**src/rtl/dataout_buf.sv**
```systemverilog
// Output-side frame buffer: captures DEPTH result words, then streams them out with valid/ready.
// Optional registered even parity on out_data when DATAOUT_PARITY_EN is defined.
module dataout_buf #(
    parameter int WIDTH = 20,
    parameter int DEPTH = 30,
    parameter int AW    = 5
) (
    input  logic             clk,
    input  logic             RST,
    input  logic             wr_valid,
    input  logic [WIDTH-1:0] wr_data,
    output logic             wr_ready,
    output logic             out_valid,
    input  logic             out_ready,
    output logic [WIDTH-1:0] out_data,
    output logic             out_last,
    output logic             out_parity,
    output logic             done
);

    typedef enum logic [1:0] {FILL, LOAD, DRAIN} state_t;

    localparam logic [AW-1:0] LAST = AW'(DEPTH - 1);

    state_t           state_q, state_d;
    logic [AW-1:0]    wptr_q, wptr_d;
    logic [AW-1:0]    rptr_q, rptr_d;
    logic             out_valid_d;
    logic             out_last_d;
    logic             done_d;
    logic [WIDTH-1:0] out_data_d;
    logic             wr_en;
    logic             hs;

    logic [WIDTH-1:0] mem [DEPTH];

    assign wr_ready = (state_q == FILL);
    assign wr_en    = wr_ready && wr_valid;
    assign hs       = out_valid && out_ready;

    // Storage is deliberately not reset; only pointers and outputs are.
    always_ff @(posedge clk) begin
        if (wr_en) begin
            mem[wptr_q] <= wr_data;
        end
    end

    always_comb begin
        state_d     = state_q;
        wptr_d      = wptr_q;
        rptr_d      = rptr_q;
        out_valid_d = out_valid;
        out_data_d  = out_data;
        out_last_d  = out_last;
        done_d      = 1'b0;
        unique case (state_q)
            FILL: begin
                if (wr_en) begin
                    if (wptr_q == LAST) begin
                        wptr_d  = '0;
                        state_d = LOAD;
                    end else begin
                        wptr_d = wptr_q + 1'b1;
                    end
                end
            end
            LOAD: begin
                out_data_d  = mem[0];
                out_valid_d = 1'b1;
                out_last_d  = (DEPTH == 1);
                rptr_d      = (DEPTH == 1) ? '0 : AW'(1);
                state_d     = DRAIN;
            end
            DRAIN: begin
                if (hs) begin
                    if (out_last) begin
                        out_valid_d = 1'b0;
                        out_last_d  = 1'b0;
                        rptr_d      = '0;
                        done_d      = 1'b1;
                        state_d     = FILL;
                    end else begin
                        out_data_d = mem[rptr_q];
                        out_last_d = (rptr_q == LAST);
                        rptr_d     = (rptr_q == LAST) ? '0 : rptr_q + 1'b1;
                    end
                end
            end
            default: state_d = FILL;
        endcase
    end

    always_ff @(posedge clk or negedge RST) begin
        if (!RST) begin
            state_q   <= FILL;
            wptr_q    <= '0;
            rptr_q    <= '0;
            out_valid <= 1'b0;
            out_data  <= '0;
            out_last  <= 1'b0;
            done      <= 1'b0;
        end else begin
            state_q   <= state_d;
            wptr_q    <= wptr_d;
            rptr_q    <= rptr_d;
            out_valid <= out_valid_d;
            out_data  <= out_data_d;
            out_last  <= out_last_d;
            done      <= done_d;
        end
    end

`ifdef DATAOUT_PARITY_EN
    // Parity tracks out_data_d, so it holds automatically whenever out_data holds.
    logic parity_q;
    always_ff @(posedge clk or negedge RST) begin
        if (!RST) begin
            parity_q <= 1'b0;
        end else begin
            parity_q <= ^out_data_d;
        end
    end
    assign out_parity = parity_q;
`else
    assign out_parity = 1'b0;
`endif

endmodule

```
**config.mk**
```make
export PLATFORM = asap7
export DESIGN_NAME = dataout_buf
export DESIGN_NICKNAME = d
export VERILOG_FILES = /design/src/rtl/dataout_buf.sv
export SDC_FILE = /design/constraint.sdc
export NUM_CORES = 1
export LEC_CHECK = 0
export ABC_AREA = 1
export BUFFER_PORTS_ARGS = -buffer_cell BUFx4_ASAP7_75t_R
export CAP_MARGIN = 30
export CORE_ASPECT_RATIO = 2
export CORE_UTILIZATION = 60
export CORNER = TC
export DETAILED_ROUTE_END_ITERATION = 12
export PLACE_DENSITY = 0.79
export SLEW_MARGIN = 20
export SYNTH_ARGS = -nofsm -noshare
export SYNTH_HDL_FRONTEND = slang
export SYNTH_SLANG_ARGS = --single-unit
```
**constraint.sdc**
```tcl
# times in ps, capacitances in fF
create_clock -name clk -period 570 [get_ports clk]
set_input_delay 85.5 -clock clk [delete_from_list [all_inputs] [get_ports clk]]
set_output_delay 85.5 -clock clk [all_outputs]
set_load 2 [all_outputs]
```
; ---- After elaboration in Yosys (flattened, before gate mapping)
; Memory sizes are Yosys's and may differ from the RTL's.
; Cells that the tools add are included.
[totals]
reg_bits = 35
ramBits = 600
inputBits = 24
word_cells = 52
memories = 1
[classes]
addsub = 2
n_eq_ne = 9
mux = 24
reduce_logical = 9
[memory_table]
columns = name, depth, word_bits, read_ports, rd_clocked_by_memory_dff, wr, line_no
row1 = mem, 30, 20, 2, 0, 1, 35  ; logic [WIDTH-1:0] mem [DEPTH];
[op_table]
columns = cell, n
row1 = two-way mux 20 bit, 2
row2 = case mux 20 bit (2 select lines), 1
row3 = two-way mux 5 bit, 4
row4 = "adder 5 x 1 -> 5 bit, second input constant", 2
row5 = "equality test 5 bit, second input constant", 2
row6 = case mux 5 bit (2 select lines), 1
row7 = two-way mux 1 bit, 9
row8 = two-way mux 2 bit, 4
row9 = "inequality test 2 bit, second input constant", 3
row10 = case mux 2 bit (3 select lines), 1
row11 = AND reduction 3 bit, 2
row12 = "inequality test 2 x 1 -> 1 bit, second input constant", 2
row13 = case mux 1 bit (2 select lines), 2
row14 = AND reduction 2 bit, 2
row15 = AND reduction 4 bit, 1
row16 = "equality test 2 x 1 -> 1 bit, second input constant", 1
row17 = "equality test 2 bit, second input constant", 1
row18 = logical AND 1 bit, 2
row19 = zero test 2 bit, 1
row20 = nonzero test 2 bit, 1

; ---- Depth between registers and ports, before layout
; Gate-level depths: netlist (run 1).
[logic_depth]
word_depth = 5
mapped_depth = 11
depth_no_buf = 8

; ---- Worst setup path before layout (run 1)
; OpenSTA, ideal clock, no wires.
[synth_timing]
kind = input to register
startpoint = in wr_valid
endpoint = mem mem[14][0]
setup_time_ps = 18.0
arrival_ps = 257.4
required_ps = 552.0
setup_slack_ps = 294.7
cell_stages = 7
n_path_buf = 2
path_cell_list = AND3x4 -> AND3x1 -> BUFx3 -> NAND2x1 -> BUFx2 -> NAND2x1 -> OA21x2
[synth_between]
elab_chain_cells = 3
[synth_lines]
columns = item, line_no
row1 = start: declaration, 10  ; input logic wr_valid,
row2 = logical AND 1 bit, 38  ; assign wr_en = wr_ready && wr_valid;
row3 = two-way mux 1 bit, 43  ; if (wr_en) begin
row4 = two-way mux 1 bit (implied by the code), 44  ; mem[wptr_q] <= wr_data;
row5 = end: declaration, 35
; No other way between the ends.

; ---- Final worst setup path (run 1)
[layout_timing]
startpoint = reg rptr_q[0]
endpoint = reg out_data[6]
[layout_between]
elab_chain_cells = 4
[layout_lines]
columns = item, line_no
row1 = start: declaration, 27  ; logic [AW-1:0] rptr_q, rptr_d;
row2 = start signal: assignment, 105  ; rptr_q <= rptr_d;
row3 = memory read (30 x 20 bit), -
row4 = two-way mux 20 bit, 76  ; if (out_last) begin
row5 = two-way mux 20 bit, 75  ; if (hs) begin
row6 = case mux 20 bit (2 select lines), 56  ; unique case (state_q)
row7 = end signal: assignment, 107  ; out_data <= out_data_d;
row8 = end: declaration, 15  ; output logic [WIDTH-1:0] out_data,
; No other way between the ends. The select of a mux whose other input is x is not followed.
; A chain may end at the register's enable or synchronous reset.

==> results of run 1 <==
[where the power goes]
part	switching [mW]	internal, mW
clock network	0.448	0.473
registers	0.453	2.36
logic	1.69	1.47
total	2.59	4.31
[state kept, by name, summed over array words and instances, names as in the netlist]
signal,flops
rptr_q,5
done,1
wptr_q,5
mem,600
state_q,2
out_valid,1
out_data,20
out_last,1
[logic make-up (layout without fill, tap and decap cells)]
logic type / count (synthesis) / after routing / share of synthesized area, %
flip-flops: 635 / 635 / 40.4
other: 2 / 36 / 0.0188
AO/OA/AOI/OAI: 1195 / 1195 / 27.6
buffers and inverters: 458 / 317 / 6.88
AND/OR/NAND/NOR: 1309 / 1309 / 25.0
XOR/XNOR: 3 / 3 / 0.103
[per-layer routing]
| layer | up-vias | wire length (µm) | part of all wire, % | GRT usage (%) |
|---|---|---|---|---|
| M5 | 0 | 132 | 1.4 | 1.55 |
| M7 | - | 0 | 0 | 0 |
| M6 | 0 | 0 | 0 | 0 |
| M3 | 1368 | 4960 | 54 | 28.0 |
| M1 | 11308 | - | - | - |
| M2 | 16514 | 3280 | 36 | 27.5 |
| M4 | 102 | 778 | 8.5 | 1.28 |
[worst max-delay path by stage]
stage / startpoint / to / cells after the start
3_5_place_dp: rptr_q[0]$_DFFE_PN0P_ / out_data[9]$_DFFE_PN0P_ / 9
5_1_grt: rptr_q[0]$_DFFE_PN0P_ / out_data[13]$_DFFE_PN0P_ / 9
3_3_place_gp: rptr_q[0]$_DFFE_PN0P_ / out_data[16]$_DFFE_PN0P_ / 9
2_1_floorplan: wr_valid / mem[14][0]$_DFFE_PP_ / 7
4_1_cts: rptr_q[0]$_DFFE_PN0P_ / out_data[19]$_DFFE_PN0P_ / 9
6_report: rptr_q[0]$_DFFE_PN0P_ / out_data[6]$_DFFE_PN0P_ / 8
[cell type report]
class | count | area (µm²) | area share, %
tie | 36 | 1.57 | 0.330
timing repair buffer | 122 | 13.1 | 2.74
multi-input combinational | 2507 | 246 | 51.5
clock inverter | 6 | 0.437 | 0.0918
sequential | 635 | 188 | 39.5
inverter | 141 | 6.53 | 1.37
clock buffer | 48 | 12.8 | 2.68
tap | 290 | 8.46 | 1.77
[worst min-delay path, cell delays in order]
cell and delay, ps:
BUFx2 13, BUFx2 16, BUFx4 39
[what timing repair did]
action,in CTS,in global routing
hold endpoints to repair,9,0
hold buffers,3,0
gates resized for setup,0,0
[through the flow]
step	utilization (%)	cell area, µm²	hold slack, ps
after floorplan	-	467	61.4
after global placement	60.1	463	64.6
after detailed placement	60.1	463	64.6
after CTS	61.9	476	14.5
after global routing	61.9	477	12.7
final	61.9	477	20.0
[cell usage in the layout, fill, tap and decap left out, drive strengths merged]
master	netlist	final
DFFASRHQN	35	35
TIEHI	1	35
BUF	317	170
AO32	1	1
AOI21	202	202
NAND2	602	602
OAI22	1	1
DFFHQN	600	600
OR4	1	1
AND3	14	14
TIELO	1	1
NOR3	21	21
AND2	23	23
OR2	1	1
INV	141	147
OA21	529	529
AO21	100	100
OR3	1	1
NOR2	646	646
XOR2	3	3
OAI21	362	362
==> reports/results.ini, run 1 <==
[clocking]
clock-root-buffer=BUFx8
cts_setup_buffers=0
insertion_delay_ps=105
cts.htree.levels=1
clk_path_buf_depth=3
clock_sinks=635
clkSlewWorstSetupHoldPaths_ps=20
cts_buffers=30
cts_tree=built

[floorplan]
die_area_um2=899
design.core.area_um2=770
fp-row-count=145
ioPinCount=49
die_w_um=21.7
initial_core_util_pct=60.5
fp.dieH_um=41.4

[setup_path]
slowest_delay_ps=115
worstPathBufferInverterCount=1
r2r-start=rptr_q[0]$_DFFE_PN0P_
ff2ff_path_depth=8
cp_max_fo=102
critical_path.endpoint_type=register
crit_type=reg2reg
worstPathRequired_ps=660
cp_top_family=simple AND/OR/NAND/NOR gates
cp.arrival_ps=657
startpoint_type=register
r2r_end=out_data[6]$_DFFE_PN0P_
slowest_stage=DFFASRHQNx1
r2r_setup_slack_ps=3
crit_path_cell_trace=BUFx10 > NOR2x1 > OAI21x1 > AOI21x1 > NOR3x1 > NAND2x1 > NAND2x1 > AOI21x1

[job]
maxCapViolations=0

[drt]
initialDrtViolationCount=420
vias=29292
ant_nets=0
dr.pass1.iters=4
post_drt_via_cell_ratio=7.74
drc=0
wirelength_mm=9.15
drt-wirelength-per-cell_um=2.42

[synth]
synth_ff_type=DFFHQNx1
synth_cell_types=32
syn_avg_cell_area_um2=0.129
synth_top_cell_by_area=DFFHQNx1
yosysTopAreaCellShare_pct=37.6
synth.top_cells.by_count=NOR2x1 (645), NAND2x1 (601), DFFHQNx1 (600)
ys_ff_latch=635
yosysMostFrequentCell=NOR2x1
yosysWarnings=1
synthCells=3602
async_flop_share_pct=5.51
synth-seq-area-share_pct=40.4
synth_area_leaders=DFFHQNx1 (38%), NOR2x1 (12%), OA21x2 (12%), NAND2x1 (11%), OAI21x1 (9.1%)
synthesis.area_um2=466

[run_status]
outcome=complete, but fails checks
violations=slew limit

[placed_design]
dp_hpwl_mm=5.78
port-buffer-count=47
place_inst=3727
post-place-ws_ps=148
routabilityCongestion=0.577

[min_path]
hp-class=in2async

[timing]
min_period_over_period_pct=99.5
period_minus_slack_ps=567
hold_viol_final=0
fmax_ghz=1.76
maxSlewViolCount=68
slew_headroom_pct=-87.6
skew_ps=11.6
worst_pin_slew_ps=600
finalSetupTns_ps=0
setup_ws_ps=2.67
rsz0062_at_grt=no
setup_viol=0

[grt]
grt_remaining_overflow=0
grt_start_max_net_pins=177
grt_pass1_vias=27569
grtUsageTotal_pct=12.2
grt_pass1_wl_mm=14.4

[cells_and_area]
drive_gt1_share_pct=21.2
fillers=3940
finalNonFillerCells=3785
area_delta_synth_final_pct=2.29
fin_nets=3497
n_antenna_cell=0

[pwr]
p_leak_nw=395
vdd_drop_max_v=0.00592
powerDensity_nw_per_um2=14500
power_mw=6.90

No activity file was read; power rests on OpenSTA's default activity.
==> run 2, diff against run 1 <==
Settings changed: ABC_AREA 1 to 0.
==> run 2 against run 1 <==
Compared with the run above: the flow still finishes with violations (slew limit); clock skew increased by 1.9 ps; critical path depth unchanged; critical path type unchanged; routed wire length rose by 4.5%.
==> reports/results.ini, run 2 <==
[drt]
wl_m3_mm=5.19  ; +4.6%
m2_length_mm=3.03  ; -7.5%
initialDrtViolationCount=644  ; +53%
drc=0  ; unchanged
m4WireLength_um=944  ; +21%
ant_nets=0  ; unchanged
dr.pass1.iters=4  ; unchanged
wirelength_mm=9.56  ; +4.5%
vias=28175  ; -3.8%
post_drt_via_cell_ratio=8.00  ; +3.3%
drt-wirelength-per-cell_um=2.71  ; +12%

[pwr]
seq_power_share_pct=45.9  ; +5.1 points
switching_share_pct=32.6  ; -4.9 points
vdd_drop_max_v=0.00631  ; +6.5%
switching_power_mw=2.12  ; -18%
pwr-share-comb_pct=40.1  ; -5.8 points
intPower_mw=4.39  ; +1.9%
p_leak_nw=348  ; -12%
clock_power_share_pct=14.0  ; +0.7 points
powerDensity_nw_per_um2=15000  ; +3.6%

[cells_and_area]
n_antenna_cell=0  ; unchanged
mostFrequentLayoutCells=AO21x1 (694), NOR2x1 (603), DFFHQNx1 (600)
drive_gt1_share_pct=17.9  ; -3.3 points
finalNonFillerCells=3523  ; -6.9%
layout_commonest_cell=AO21x1
fin_nets=3247  ; -7.1%
fillers=3526  ; -11%
top_register=mem
area_delta_synth_final_pct=2.02
top_regs=mem x600, out_data x20
largest_register_ffs=600  ; unchanged

[placed_design]
routabilityCongestion=0.606  ; +5.0%
post-place-ws_ps=110  ; -37.6 ps
dp_hpwl_mm=6.04  ; +4.6%
place_inst=3467  ; -7.0%
port-buffer-count=47  ; unchanged

[grt]
grt_util_m2_pct=28.2  ; +0.67 points
grt_pass1_wl_mm=14.2  ; -1.3%
grt_start_max_net_pins=197  ; +11%
grt_pass1_vias=25466  ; -7.6%
grtUsagem4_pct=1.42  ; +0.14 points
grtUsageTotal_pct=13.6  ; +1.5 points
grt_remaining_overflow=0  ; unchanged
top_usage_layer=M3
grt.m3_usage_pct=32.0  ; +4.0 points

[clocking]
cts_buffers=29  ; -3.3%
clk_path_buf_depth=3  ; unchanged
clock_sinks=635  ; unchanged
cts_tree=built
ctsResizeCount=0  ; unchanged
insertion_delay_ps=107  ; +2 ps
clkSlewWorstSetupHoldPaths_ps=20  ; about the same
clock-root-buffer=BUFx8
cts.htree.levels=1  ; unchanged

[floorplan]
die_w_um=20.8  ; -4.0%
initial_core_util_pct=60.4  ; -0.20 points
die_area_um2=826  ; -8.1%
fp-row-count=139  ; -4.1%
design.core.area_um2=705  ; -8.4%
fp.dieH_um=39.7  ; -4.2%
ioPinCount=49  ; unchanged

[synth]
synth_ff_type=DFFHQNx1
yosysMostFrequentCell=AO21x1
async_flop_share_pct=5.51  ; unchanged
synth-seq-area-share_pct=44.2  ; +3.8 points
yosysTopAreaCellShare_pct=41.1  ; +3.6 points
synthesis.area_um2=426  ; -8.6%
syn_avg_cell_area_um2=0.126  ; -2.8%
yosysWarnings=1  ; unchanged
synthCells=3386  ; -6.0%
synth_area_leaders=DFFHQNx1 (41%), AO21x1 (14%), NOR2x1 (12%), OA211x2 (6.1%), NAND2x1 (5.2%)
synth_cell_types=28  ; -13%
ys_ff_latch=635  ; unchanged
synth.top_cells.by_count=AO21x1 (695), NOR2x1 (603), DFFHQNx1 (600)
synth_top_cell_by_area=DFFHQNx1

[timing]
min_period_over_period_pct=89.2  ; -10 points
finalSetupTns_ps=0  ; unchanged
worst_pin_slew_ps=347  ; -254 ps
setup_viol=0  ; unchanged
rsz0062_at_grt=no
period_minus_slack_ps=508  ; -59.1 ps
slew_headroom_pct=-8.35  ; +79 points
skew_ps=13.5  ; +1.88 ps
fmax_ghz=1.97  ; +12%
maxSlewViolCount=37  ; -46%
setup_ws_ps=61.8  ; +59.1 ps
hold_viol_final=0  ; unchanged

[setup_path]
cp_max_fo=91  ; -11%
critical_path.endpoint_type=register
r2r_setup_slack_ps=62  ; +59 ps
worstPathRequired_ps=661  ; +2 ps
ff2ff_path_depth=8  ; unchanged
cp.arrival_ps=600  ; -58 ps
startpoint_type=register
crit_type=reg2reg

[min_path]
hp-class=in2async

[run_status]
violations=slew limit
outcome=complete, but fails checks

[job]
maxCapViolations=0  ; unchanged

run 2: stage by stage:
step | power, mW | hold WS (ps) | utilization, % | area, µm²
2_1_floorplan | 5.32 | 63.4 | - | 427
3_3_place_gp | 5.58 | 64.6 | 59.6 | 420
3_5_place_dp | 5.62 | 64.4 | 59.6 | 420
4_1_cts | 6.50 | 11.4 | 61.4 | 433
5_1_grt | 6.70 | 8.41 | 61.6 | 434
6_report | 6.51 | 12.9 | 61.6 | 434
run 2: worst paths after layout:
| path | from | to |
|---|---|---|
| worst max-delay path | rptr_q[1]$_DFFE_PN0P_ | out_data[7]$_DFFE_PN0P_ |
| worst min-delay path | RST | done$_DFF_PN0_ |
| worst max register to register | rptr_q[1]$_DFFE_PN0P_ | out_data[7]$_DFFE_PN0P_ |
| worst min register to register | mem[23][12]$_DFFE_PP_ | mem[23][12]$_DFFE_PP_ |
| max in group asynchronous | RST | out_data[2]$_DFFE_PN0P_ |
| min in group clk | wr_data[19] | mem[6][19]$_DFFE_PP_ |
run 2: repair_timing:
action | in CTS | in global routing
setup buffers | 0 | 0
hold buffers | 1 | 0
endpoints found under the setup margin | 0 | 0
endpoints found under the hold margin | 23 | 0
run 2: worst max-delay path: stages (launching register included):
cell	delay (ps)
DFFASRHQNx1	74
BUFx10	40
BUFx24	36
BUFx24	54
OA211x2	78
OR3x1	30
OA211x2	36
OR4x1	42
AO32x1	33
run 2: cell families after synthesis:
family / share of synthesized area, %
buffers and inverters: 8.62
other: 0.0206
xor gates and xnor gates: 0.0754
DFF: 44.2
AOI/OAI and AO/OA: 24.2
and+or+nand+nor: 22.9
run 2: metal layers:
metal | share of wire [%] | vias up
M3 | 54 | 1784
M6 | 0 | 0
M1 | - | 10816
M5 | 4.1 | 0
M7 | 0 | -
M2 | 32 | 15430
M4 | 9.9 | 145
run 2: layout make-up:
cell class	count	area, µm²	area share, %
clock inverter	8	0.860	0.198
tap	278	8.11	1.87
inverter	276	12.1	2.79
multi-input combinational	2158	201	46.2
sequential	635	188	43.3
timing repair buffer	87	10.3	2.38
tie	36	1.57	0.363
clock buffer	45	12.3	2.84
run 2: power groups by stage:
stage	Combinational, mW	Sequential [mW]	Clock, mW
after detailed placement	2.58	3.04	0
after global routing	2.73	3.03	0.942
final	2.61	2.99	0.910
after floorplan	2.34	2.98	0
after CTS	2.59	2.99	0.911
after global placement	2.55	3.03	0
==> run 3, diff against run 2 <==
Settings changed: CELL_PAD_IN_SITES_DETAIL_PLACEMENT set to 0, CELL_PAD_IN_SITES_GLOBAL_PLACEMENT set to 1, CORE_UTILIZATION 60 to 54, PLACE_DENSITY 0.79 to not set, PLACE_DENSITY_LB_ADDON set to 0.1.
==> run 3 against run 2 <==
Compared with the run above: the flow now finishes without violations; die area rose by 10%; clock skew up 1.8 ps; sequential share of layout area up 0.13 points; maximum frequency down 4.9%; critical path depth down 1; clock power down 0.8%; worst hold slack got worse by 2.2 ps; flip-flop and latch count unchanged; combinational power is essentially flat.
==> reports/results.ini, run 3 (synthesis results as in run 2) <==
[timing]
finalSetupTns_ps=0  ; unchanged
maxSlewViolCount=0  ; -100%
setup_ws_ps=35.4  ; -26.3 ps
worst_pin_slew_ps=257  ; -89.9 ps
slew_headroom_pct=19.7  ; +28 points
setup_viol=0  ; unchanged
period_minus_slack_ps=535  ; +26.3 ps
fmax_ghz=1.87  ; -4.9%
hold_viol_final=0  ; unchanged
rsz0062_at_grt=no
min_period_over_period_pct=93.8  ; +4.6 points
skew_ps=15.3  ; +1.82 ps

[pwr]
p_leak_nw=343  ; -1.2%
powerDensity_nw_per_um2=15000  ; about the same
vdd_drop_max_v=0.00658  ; +4.3%

[drt]
vias=27965  ; -0.75%
drc=0  ; unchanged
ant_nets=0  ; unchanged
dr.pass1.iters=4  ; unchanged
drt-wirelength-per-cell_um=2.76  ; +1.8%
post_drt_via_cell_ratio=7.92  ; -1.0%
initialDrtViolationCount=593  ; -7.9%
wirelength_mm=9.76  ; +2.1%

[floorplan]
initial_core_util_pct=54.5  ; -5.9 points
design.core.area_um2=781  ; +11%
die_area_um2=911  ; +10%
die_w_um=21.9  ; +4.9%
ioPinCount=49  ; unchanged
fp.dieH_um=41.7  ; +5.1%
fp-row-count=146  ; +5.0%

[cells_and_area]
fin_nets=3242  ; -0.15%
mostFrequentLayoutCells=AO21x1 (694), NOR2x1 (603), DFFHQNx1 (600)
top_regs=mem x600, out_data x20
drive_gt1_share_pct=17.8  ; -0.10 points
area_delta_synth_final_pct=1.72
stdcell_area_um2=433  ; -0.29%
top_register=mem
n_antenna_cell=0  ; unchanged
largest_register_ffs=600  ; unchanged
fillers=4075  ; +16%
final_util_pct=55.4  ; -6.1 points
multi_input_area_um2=201  ; unchanged
layout_commonest_cell=AO21x1
seq_area_um2=188  ; unchanged

[setup_path]
slowest_delay_ps=96  ; +18 ps
cp_max_fo=115  ; +26%
cp.arrival_ps=625  ; +25 ps
crit_path_cell_trace=BUFx10 > BUFx3 > OA211x2 > OR3x1 > AND3x1 > OR4x1 > AO32x1
crit_type=reg2reg
slowest_stage=BUFx3
critical_path.endpoint_type=register
worstPathRequired_ps=660  ; about the same
ff2ff_path_depth=7  ; -1
startpoint_type=register

[min_path]
hp-class=in2async

[grt]
grtUsageTotal_pct=12.5  ; -1.1 points
grt_pass1_wl_mm=14.4  ; +1.1%
grt_start_max_net_pins=126  ; -36%
grt_remaining_overflow=0  ; unchanged
grt_pass1_vias=24627  ; -3.3%

[clocking]
cts_tree=built
ctsResizeCount=0  ; unchanged
clock-root-buffer=BUFx8
cts_setup_buffers=0  ; unchanged
clk_path_buf_depth=3  ; unchanged
cts_buffers=30  ; +3.4%
clock_sinks=635  ; unchanged
cts_hold_buffers=1  ; unchanged
cts.htree.levels=1  ; unchanged
insertion_delay_ps=108  ; about the same
clkSlewWorstSetupHoldPaths_ps=20  ; about the same

[placed_design]
dp_hpwl_mm=5.97  ; -1.2%
dpl_cell_area_um2=419  ; -0.22%
routabilityCongestion=0.573  ; -5.4%
port-buffer-count=47  ; unchanged
post-place-ws_ps=98.2  ; -12.2 ps

[run_status]
outcome=completed

[job]
maxCapViolations=0  ; unchanged

-- run 3: cell types whose count changed in the layout (fill, tap and decap cells not counted), sizes merged --
cell / before / now
BUF: 132 / 130
INV: 283 / 282
CKINVDC: 1 / 0
-- run 3: layer usage --
metal | vias up | GRT usage, % | routed length, µm
M7 | - | 0 | 0
M6 | 0 | 0 | 2
M5 | 2 | 1.88 | 182
M4 | 91 | 1.58 | 893
M3 | 1413 | 27.5 | 5010
M2 | 15652 | 29.3 | 3660
M1 | 10807 | - | -
-- run 3: power by group --
part | switching (mW) | internal [mW]
Sequential | 0.495 | 2.49
Clock | 0.450 | 0.453
Combinational | 1.17 | 1.43
Total | 2.12 | 4.37
-- run 3: path summary, 6_finish.rpt --
check | from | to | slack, ps
setup / recovery | rptr_q[1]$_DFFE_PN0P_ | out_data[15]$_DFFE_PN0P_ | 35
hold / removal | RST | done$_DFF_PN0_ | 11
setup reg to reg | rptr_q[1]$_DFFE_PN0P_ | out_data[15]$_DFFE_PN0P_ | 35
hold reg to reg | mem[23][15]$_DFFE_PP_ | mem[23][15]$_DFFE_PP_ | 65
max in group asynchronous | RST | out_data[15]$_DFFE_PN0P_ | 519
min in group clk | wr_data[7] | mem[26][7]$_DFFE_PP_ | 39
-- run 3: cell type report --
type,instances,share of cell area (%)
tie cells,36,0.364
repair buffers,81,2.09
flip-flops and latches,635,43.5
inverters,276,2.80
clock buffers,49,2.83
multi-input cells,2158,46.3
well taps,292,1.97
clock inverters,6,0.125
-- run 3: stage by stage --
step                      hold slack, ps  total power [mW]  instances
after floorplan                     63.4              5.32       3420
after global placement              64.5              5.59       3474
after detailed placement            64.7              5.61       3474
after CTS                           7.89              6.49       3530
after global routing                5.35              6.69       3533
final                               10.6              6.49       3533
-- run 3: critical path, delay by kind of cell, from the launching register on --
kind	cells	cell delay, ps
AOI/OAI and AO/OA	2	117
buffers and inverters	2	141
DFF	1	73
and+or+nand+nor	3	84
